### config.mk
export PLATFORM = asap7
export DESIGN_NAME = spi_tx_feeder
export DESIGN_NICKNAME = d
export VERILOG_FILES = /design/src/rtl/spi_tx_pkg.sv /design/src/rtl/spi_tx_fifo.sv /design/src/rtl/spi_tx_feeder.sv
export SDC_FILE = /design/constraint.sdc
export NUM_CORES = 1
export LEC_CHECK = 0
export ABC_AREA = 1
export BUFFER_PORTS_ARGS = -buffer_cell BUFx2_ASAP7_75t_R
export CAP_MARGIN = 15
export CELL_PAD_IN_SITES_DETAIL_PLACEMENT = 1
export CELL_PAD_IN_SITES_GLOBAL_PLACEMENT = 1
export CORE_MARGIN = 2.5
export CORE_UTILIZATION = 46
export CORNER = BC
export CTS_BUF_LIST = BUFx8_ASAP7_75t_R
export CTS_CLUSTER_SIZE = 20
export DETAILED_ROUTE_END_ITERATION = 6
export PLACE_DENSITY = 0.88
export RECOVER_POWER = 100
export SLEW_MARGIN = 10
export SYNTH_ARGS = -nofsm -noshare
export SYNTH_HDL_FRONTEND = slang
export SYNTH_SLANG_ARGS = --single-unit
### constraint.sdc
# times in ps, capacitances in fF
create_clock -name clk -period 240 [get_ports clk]
set_input_delay 60 -clock clk [delete_from_list [all_inputs] [get_ports clk]]
set_output_delay 60 -clock clk [all_outputs]
set_load 1 [all_outputs]
### src/rtl/spi_tx_pkg.sv
// Shared types for the SPI transmit feeder: byte width and the frame sequencer states.
package spi_tx_pkg;

    localparam int BYTE_W = 8;

    typedef enum logic [1:0] {
        IDLE  = 2'd0,
        ISSUE = 2'd1,
        WAIT  = 2'd2,
        GAP   = 2'd3
    } state_t;

endpackage

### src/rtl/spi_tx_fifo.sv
// Byte FIFO with show-ahead read data, exact occupancy count and a sticky overflow flag.
// DEPTH must be a power of two so the pointers wrap naturally.
module spi_tx_fifo
    import spi_tx_pkg::*;
#(
    parameter int DEPTH = 8
) (
    input  logic                   clk,
    input  logic                   rst,
    input  logic                   wr_en,
    input  logic [BYTE_W-1:0]      wr_data,
    input  logic                   rd_en,
    output logic [BYTE_W-1:0]      rd_data,
    output logic                   full,
    output logic                   empty,
    output logic [$clog2(DEPTH):0] count,
    output logic                   overflow
);

    localparam int AW = $clog2(DEPTH);
    localparam int CW = AW + 1;

    logic [BYTE_W-1:0] mem [DEPTH];
    logic [AW-1:0]     wr_ptr;
    logic [AW-1:0]     rd_ptr;
    logic              do_wr;
    logic              do_rd;

    // Full is judged on the pre-edge count, so a write racing a pop while full is dropped.
    assign full    = (count == CW'(DEPTH));
    assign empty   = (count == '0);
    assign do_wr   = wr_en && !full;
    assign do_rd   = rd_en && !empty;
    assign rd_data = mem[rd_ptr];

    always_ff @(posedge clk or negedge rst) begin
        if (!rst) begin
            wr_ptr   <= '0;
            rd_ptr   <= '0;
            count    <= '0;
            overflow <= 1'b0;
        end else begin
            if (do_wr)
                wr_ptr <= wr_ptr + 1'b1;
            if (do_rd)
                rd_ptr <= rd_ptr + 1'b1;
            if (wr_en && full)
                overflow <= 1'b1;
            case ({do_wr, do_rd})
                2'b10:   count <= count + 1'b1;
                2'b01:   count <= count - 1'b1;
                default: ;
            endcase
        end
    end

    always_ff @(posedge clk) begin
        if (do_wr)
            mem[wr_ptr] <= wr_data;
    end

endmodule

### src/rtl/spi_tx_feeder.sv
// Feeds buffered host bytes to the SPI master one frame at a time: newd request, wait for
// completion, inter-frame gap. Define SPI_TX_TIMEOUT_EN to add the ISSUE+WAIT watchdog.
module spi_tx_feeder
    import spi_tx_pkg::*;
#(
    parameter int DEPTH       = 8,
    parameter int NEWD_CYCLES = 8,
    parameter int GAP_CYCLES  = 4
`ifdef SPI_TX_TIMEOUT_EN
    , parameter int TIMEOUT   = 1024
`endif
) (
    input  logic                   clk,
    input  logic                   rst,
    input  logic                   wr_en,
    input  logic [BYTE_W-1:0]      wr_data,
    output logic                   full,
    output logic                   empty,
    output logic [$clog2(DEPTH):0] count,
    output logic                   overflow,
    output logic                   newd,
    output logic [BYTE_W-1:0]      din,
    input  logic                   done_sending,
    output logic                   busy
`ifdef SPI_TX_TIMEOUT_EN
    , output logic                 timeout_err
`endif
);

    localparam int PH_MAX = (NEWD_CYCLES > GAP_CYCLES) ? NEWD_CYCLES : GAP_CYCLES;
    localparam int PH_W   = $clog2(PH_MAX) + 1;

    state_t            state, state_d;
    logic [PH_W-1:0]   ph_cnt, ph_cnt_d;
    logic              done_pend, done_pend_d;
    logic [1:0]        done_pipe;
    logic              done_rise;
    logic              pop;
    logic              to_hit;
    logic [BYTE_W-1:0] head;

    spi_tx_fifo #(.DEPTH(DEPTH)) u_fifo (
        .clk      (clk),
        .rst      (rst),
        .wr_en    (wr_en),
        .wr_data  (wr_data),
        .rd_en    (pop),
        .rd_data  (head),
        .full     (full),
        .empty    (empty),
        .count    (count),
        .overflow (overflow)
    );

    // Registered completion, then rising-edge detect: a held level counts once.
    always_ff @(posedge clk or negedge rst) begin
        if (!rst)
            done_pipe <= '0;
        else
            done_pipe <= {done_pipe[0], done_sending};
    end
    assign done_rise = done_pipe[0] && !done_pipe[1];

`ifdef SPI_TX_TIMEOUT_EN
    localparam int TO_W = $clog2(TIMEOUT) + 1;

    logic [TO_W-1:0] to_cnt;
    logic            terr_q;

    // A completion seen in the same cycle as the limit wins over the timeout.
    assign to_hit = (state == ISSUE || state == WAIT) && (to_cnt == TO_W'(TIMEOUT - 1))
                    && !(done_rise || done_pend);

    always_ff @(posedge clk or negedge rst) begin
        if (!rst) begin
            to_cnt <= '0;
            terr_q <= 1'b0;
        end else begin
            if (pop)
                to_cnt <= '0;
            else if (state == ISSUE || state == WAIT)
                to_cnt <= to_cnt + 1'b1;
            if (to_hit)
                terr_q <= 1'b1;
        end
    end
    assign timeout_err = terr_q;
`else
    assign to_hit = 1'b0;
`endif

    always_ff @(posedge clk or negedge rst) begin
        if (!rst) begin
            state     <= IDLE;
            ph_cnt    <= '0;
            done_pend <= 1'b0;
            din       <= '0;
        end else begin
            state     <= state_d;
            ph_cnt    <= ph_cnt_d;
            done_pend <= done_pend_d;
            if (pop)
                din <= head;
        end
    end

    always_comb begin
        state_d     = state;
        ph_cnt_d    = ph_cnt;
        done_pend_d = done_pend;
        pop         = 1'b0;
        case (state)
            IDLE: begin
                if (!empty) begin
                    pop         = 1'b1;
                    state_d     = ISSUE;
                    ph_cnt_d    = '0;
                    done_pend_d = 1'b0;
                end
            end
            ISSUE: begin
                // An early completion is remembered and honoured on the first WAIT cycle.
                if (done_rise)
                    done_pend_d = 1'b1;
                if (to_hit) begin
                    state_d  = GAP;
                    ph_cnt_d = '0;
                end else if (ph_cnt == PH_W'(NEWD_CYCLES - 1)) begin
                    state_d  = WAIT;
                    ph_cnt_d = '0;
                end else begin
                    ph_cnt_d = ph_cnt + 1'b1;
                end
            end
            WAIT: begin
                if (done_rise || done_pend) begin
                    state_d     = GAP;
                    ph_cnt_d    = '0;
                    done_pend_d = 1'b0;
                end else if (to_hit) begin
                    state_d  = GAP;
                    ph_cnt_d = '0;
                end
            end
            GAP: begin
                if (ph_cnt == PH_W'(GAP_CYCLES - 1))
                    state_d = IDLE;
                else
                    ph_cnt_d = ph_cnt + 1'b1;
            end
            default: state_d = IDLE;
        endcase
    end

    assign newd = (state == ISSUE);
    assign busy = (state != IDLE);

endmodule

==> impl_results.md, run 1 <==
* Status: finished clean
* Syn_area_per_cell at 0.1343 µm²
* Syn. warnings at 1
* CTS tree: built
* # nets final at 591
* Final hold viol count at 0
* Worst-Margin Slew at 111.5 ps
* Post-route DRC at 0
* Worst EP required at 270 ps
* CP Capture Type: flip-flop
* Wire per inst at 2.113 µm
* Diode count at 0
* Yosys cell types at 26
* Critical path cell sequence: INVx2 -> NAND2x1 -> OAI21x1 -> BUFx6f -> NOR2x2 -> BUFx3 -> NAND2x2 -> NAND2x1 -> OAI21x1
* Clock tree sinks at 92
* Crit start category: flip-flop
* H-tree depth at 3
* Setup Viol. Count Final at 0
* Slowest cell delay on critical path at 48 ps
* Core area at 145.0 µm²
* Most common cell after layout, fill and taps aside: OAI21x1
* Rows at 44
* Clock buffer count from CTS at 9
* GR Overflow Total at 0
* Initial DRC Count at 111
* Final std cells w/o fill at 671
* Setup TNS at 0 ps
* Root buf cell: BUFx8
* M2 WL at 559 µm
* Clk buf depth at 2
* Starting Density at 0.4762
* Max Cap Violations at 0
* Hold Path Class: input port to flip-flop
* Die W at 17.25 µm
* Detail Route M3 WL at 723 µm
* Leak at 38.78 nW
* M4 routed WL at 105 µm
* Period utilization at 0.9703
* Slowest CP cell: DFFASRHQNx1
* Placed cell count at 647
* Die area at 297.6 µm²
* Total GRT Usage at 0.05777
* DR pass1 iterations at 3
* Top sig layer: M5
* Vias/cell at 6.849
* Reg2reg setup slack at 7 ps
* Worst skew pair latency at 44 ps
* Post-Syn Area at 69.04 µm²
* Largest net degree at the start of global routing at 29
* Syn-to-layout area delta at 11.66%
* Count of hold-fix buffers inserted at cts at 0
* Clk_skew at 4.680 ps
* Worst vdd ir at 9.685 mV
* Routed via count at 4596
* FMAX at 4.294 GHz
* Synthesized instance count at 514
* RD Place Congestion at 0.5507
* Share of cells above drive strength 1 at 0.1921
* Fillers at 991
* Min Clock Period, post-route at 232.9 ps
* Clk slew on worst S/H paths at 15 ps
* DP Wirelength at 1042 µm
* Post-synthesis sequential area ratio at 0.4241
* Max Slew Vio Count at 0
* Io pins at 29
* Seq cells post-synth at 92
* Die height at 17.25 µm
* Final design utilization at 0.5317
* WL final at 1418 µm
* Number of buffers added on ports at 28
* Crit Path Max Fanout at 23
* Global-route wire length before repair at 2224 µm
* Slew HR at 0.6517
* Worst path arrival time at 263 ps
* PwrDens at 45570 nW/µm²
* Vias in the first global route at 4277
* Most frequent cells in the layout: OAI21x1 (88), DFFHQNx1 (64), INVx1 (61)
* Hold WS at 14.09 ps
* Setup CP Type: flip-flop to flip-flop
* DRT antenna net count at 0
## synth_stat cells, drive strengths merged
| cell type | n | area (µm²) |
|---|---|---|
| XNOR2 | 2 | 0.3208 |
| DFFHQN | 64 | 18.66 |
| AOI211 | 7 | 1.225 |
| AOI21 | 20 | 2.333 |
| OAI21 | 88 | 10.26 |
| NAND3 | 2 | 0.3208 |
| XOR2 | 8 | 1.283 |
| OR4 | 1 | 0.1021 |
| OA22 | 1 | 0.1458 |
| NOR3 | 3 | 0.4811 |
| AND2 | 5 | 0.4374 |
| AO21 | 53 | 4.636 |
| FA | 1 | 0.2041 |
| NOR2 | 53 | 4.753 |
| INV | 62 | 2.756 |
| OA21 | 21 | 2.143 |
| BUF | 25 | 2.041 |
| NAND2 | 49 | 4.520 |
| TIEHI | 1 | 0.04374 |
| DFFASRHQN | 28 | 10.61 |
| AND3 | 20 | 1.750 |
## worst paths after layout
kind / start / endpoint / cells after the start
hold reg to reg: done_pipe[0] / done_pipe[1] / 1
hold / removal: done_sending / done_pipe[0] / 1
min in group asynchronous: rst / ph_cnt[1] / 1
max in group asynchronous: rst / u_fifo.wr_ptr[2] / 1
setup reg to reg: u_fifo.count[3] / u_fifo.mem[4][1] / 9
setup / recovery: u_fifo.count[3] / u_fifo.mem[4][1] / 9
## registers in the layout (all words and copies together) (netlist names)
register and count:
u_fifo.mem 64, din 8, ph_cnt 4, u_fifo.count 4
u_fifo.rd_ptr 3, u_fifo.wr_ptr 3, done_pipe 2, state 2
done_pend 1, u_fifo.overflow 1
## worst max-delay path, delay by kind of cell (launching register included)
| family | cells | cell delay (ps) |
|---|---|---|
| compound gates | 2 | 26 |
| buf+inv | 3 | 63 |
| simple gates | 4 | 72 |
| flops | 1 | 48 |
## final cells by class
type	instances	area [µm²]	area share
clock buffers	9	1.575	0.02043
clock inverters	7	0.5540	0.007187
inverters	62	2.741	0.03556
multi-input cells	335	35.12	0.4556
flip-flops and latches	92	29.28	0.3798
well taps	88	2.566	0.03329
tie cells	28	1.225	0.01589
repair buffers	50	4.024	0.05220
## cell families after synthesis
logic type | share of synthesized area
compound gates | 0.3005
simple gates | 0.1791
flops | 0.4241
buf+inv | 0.06948
xor+xnor | 0.02323
fa+ha+maj | 0.002957
other cells | 0.0006336
## repair_timing
action	in CTS	in global routing
gates cloned	0	1
pin swaps	0	2
gates resized for setup	1	0
hold endpoints to repair	0	0
setup buffers	0	7
endpoints found under the setup margin	3	32
## routing by layer
layer | vias to the layer above | GRT usage
M1 | 1781 | -
M2 | 2589 | 0.1289
M3 | 198 | 0.1162
M4 | 28 | 0.01854
M5 | 0 | 0.01558
M6 | 0 | 0
M7 | - | 0
## power by group
| part | switching (mW) | internal, mW |
|---|---|---|
| registers | 0.207 | 1.07 |
| logic | 1.08 | 0.751 |
| clock network | 0.222 | 0.186 |
## per-stage QoR
stage          setup slack [ps]  cell area, µm²  power, mW
6_report                  7.125           77.08      3.513
2_1_floorplan             3.578           70.33      2.851
3_5_place_dp              2.349           74.21      3.102
3_3_place_gp              7.402           74.21      3.065
5_1_grt                 -0.9665           77.08      3.643
4_1_cts                   1.762           76.40      3.502
Power figures use the tool's default switching activity.
==> inputs of run 2 (changes only) <==
--- a/config.mk
+++ b/config.mk
@@ -10,6 +10,7 @@
 export CAP_MARGIN = 15
 export CELL_PAD_IN_SITES_DETAIL_PLACEMENT = 1
 export CELL_PAD_IN_SITES_GLOBAL_PLACEMENT = 1
+export CORE_ASPECT_RATIO = 0.8
 export CORE_MARGIN = 2.5
 export CORE_UTILIZATION = 46
 export CORNER = BC
==> impl_results.md, run 2 (same netlist as run 1, synthesis figures left out) <==
* Final design utilization at 0.5414
* Critical path cell sequence: NAND2x1 -> OAI21x1 -> BUFx6f -> NOR2x2 -> NAND2x2 -> BUFx3 -> OAI21x1
* Power share of the combinational group at 0.526
* Min Clock Period, post-route at 232.7 ps
* Die W at 18.70 µm
* Place WS at 1.799 ps
* Syn-to-layout area delta at 12.38%
* Count of hold-fix buffers inserted at cts at 0
* Most common cell after layout, fill and taps aside: OAI21x1
* Total Power at 3.552 mW
* Hold Path Class: input port to flip-flop
* DP Wirelength at 1102 µm
* FMAX at 4.297 GHz
* Diode count at 0
* Final WS setup at 7.304 ps
* Internal at 2.046 mW
* # nets final at 599
* Final std cells w/o fill at 668
* Status: finished clean
* Worst skew pair latency at 42 ps
* M4 routed WL at 120 µm
* Routed via count at 4731
* Setup CP Type: flip-flop to flip-flop
* Reg2Reg Depth at 7
* Wire per inst at 2.241 µm
* CTS tree: built
* Io pins at 29
* Detail Route M3 WL at 747 µm
* Hold Path Depth at 1
* Rows at 39
* Max Cap Violations at 0
* Leak at 39.94 nW
* Largest net degree at the start of global routing at 29
* PwrDens at 45780 nW/µm²
* Slowest CP cell: DFFASRHQNx1
* Clock power frac at 0.114
* Final hold viol count at 0
* Share of cells above drive strength 1 at 0.1983
* Crit start category: flip-flop
* Root buf cell: BUFx8
* Max reg flops at 64
* Worst EP required at 270 ps
* Sw Share at 0.4239
* Fillers at 1005
* Die height at 15.96 µm
* GR Overflow Total at 0
* Psw at 1.506 mW
* Sequential Power Share at 0.360
* H-tree depth at 3
* Vias/cell at 7.082
* Period utilization at 0.9696
* Global-route wire length before repair at 2325 µm
* Max Slew Vio Count at 0
* Fin area at 77.58 µm²
* Worst path arrival time at 263 ps
* Worst vdd ir at 9.872 mV
* Hold WS at 16.66 ps
* Largest regs: u_fifo.mem x64, din x8
* Biggest register: u_fifo.mem
* Die area at 298.3 µm²
* Most frequent cells in the layout: OAI21x1 (88), DFFHQNx1 (64), INVx1 (62)
* Total GRT Usage at 0.06200
* Slew HR at 0.6476
* Clock buffer count from CTS at 9
* Clk_skew at 3.146 ps
* Number of buffers added on ports at 28
* Setup Viol. Count Final at 0
* Placed cell count at 639
* Setup TNS at 0 ps
* Starting Density at 0.4818
* Placement Cell Area at 74.15 µm²
* CP Capture Type: flip-flop
* Slowest cell delay on critical path at 60 ps
* Vias in the first global route at 4441
* DR pass1 iterations at 2
* Worst-Margin Slew at 112.8 ps
* M2 WL at 591 µm
* RSZ-0062 raised after global routing: true
* Core area at 143.3 µm²
* Clk buf depth at 2
* Clk slew on worst S/H paths at 13 ps
* Initial DRC Count at 56
* Reg2reg setup slack at 7 ps
* Clock tree sinks at 92
* DRT antenna net count at 0
* Top sig layer: M5
* RD Place Congestion at 0.5522
* WL final at 1497 µm
* Post-route DRC at 0
* Critical Path Most Common Cell: OAI21x1
* Crit Path Max Fanout at 23
[run 2: cell types whose count changed in the layout (fill, tap and decap cells not counted), sizes merged]
| cell | previous run | this run |
|---|---|---|
| BUF | 59 | 68 |
| INV | 69 | 66 |
| NAND2 | 49 | 50 |
[run 2: power by group through the flow]
stage | registers (mW) | clock network, mW | logic (mW)
4_1_cts | 1.28 | 0.408 | 1.84
5_1_grt | 1.29 | 0.425 | 1.96
2_1_floorplan | 1.25 | 0 | 1.60
3_3_place_gp | 1.29 | 0 | 1.80
3_5_place_dp | 1.29 | 0 | 1.83
6_report | 1.28 | 0.406 | 1.87
[run 2: what timing repair did]
action	4_1_cts	5_1_grt
pin swaps	0	2
setup buffers	0	12
cloned	0	2
endpoints found under the hold margin	0	0
setup endpoints to repair	2	29
gates resized for setup	1	0
[run 2: final timing paths]
kind,start,end
max,u_fifo.count[2],u_fifo.mem[0][5]
min,done_sending,done_pipe[0]
max reg2reg,u_fifo.count[2],u_fifo.mem[0][5]
min reg2reg,done_pipe[0],done_pipe[1]
max in group asynchronous,rst,u_fifo.wr_ptr[2]
min in group asynchronous,rst,ph_cnt[2]
[run 2: per-layer routing]
layer  global-route usage  vias up
M7                      0        -
M6                      0        0
M5                0.01374        0
M4                0.02003       33
M3                 0.1273      220
M2                 0.1390     2681
M1                      -     1797
[run 2: layout make-up]
class	instances	area [µm²]	area share
Tie cell	28	1.225	0.01579
Multi-Input combinational cell	336	35.21	0.4539
Clock inverter	4	0.2187	0.002819
Tap cell	78	2.274	0.02932
Clock buffer	11	1.925	0.02481
Timing Repair Buffer	57	4.695	0.06051
Inverter	62	2.756	0.03552
Sequential cell	92	29.28	0.3774
[run 2: critical path, delay by kind of cell (launching register included)]
kind,cells,cell delay (ps)
AO/OA/AOI/OAI,2,24
buffers and inverters,2,47
flip-flops,1,60
AND/OR/NAND/NOR,3,79
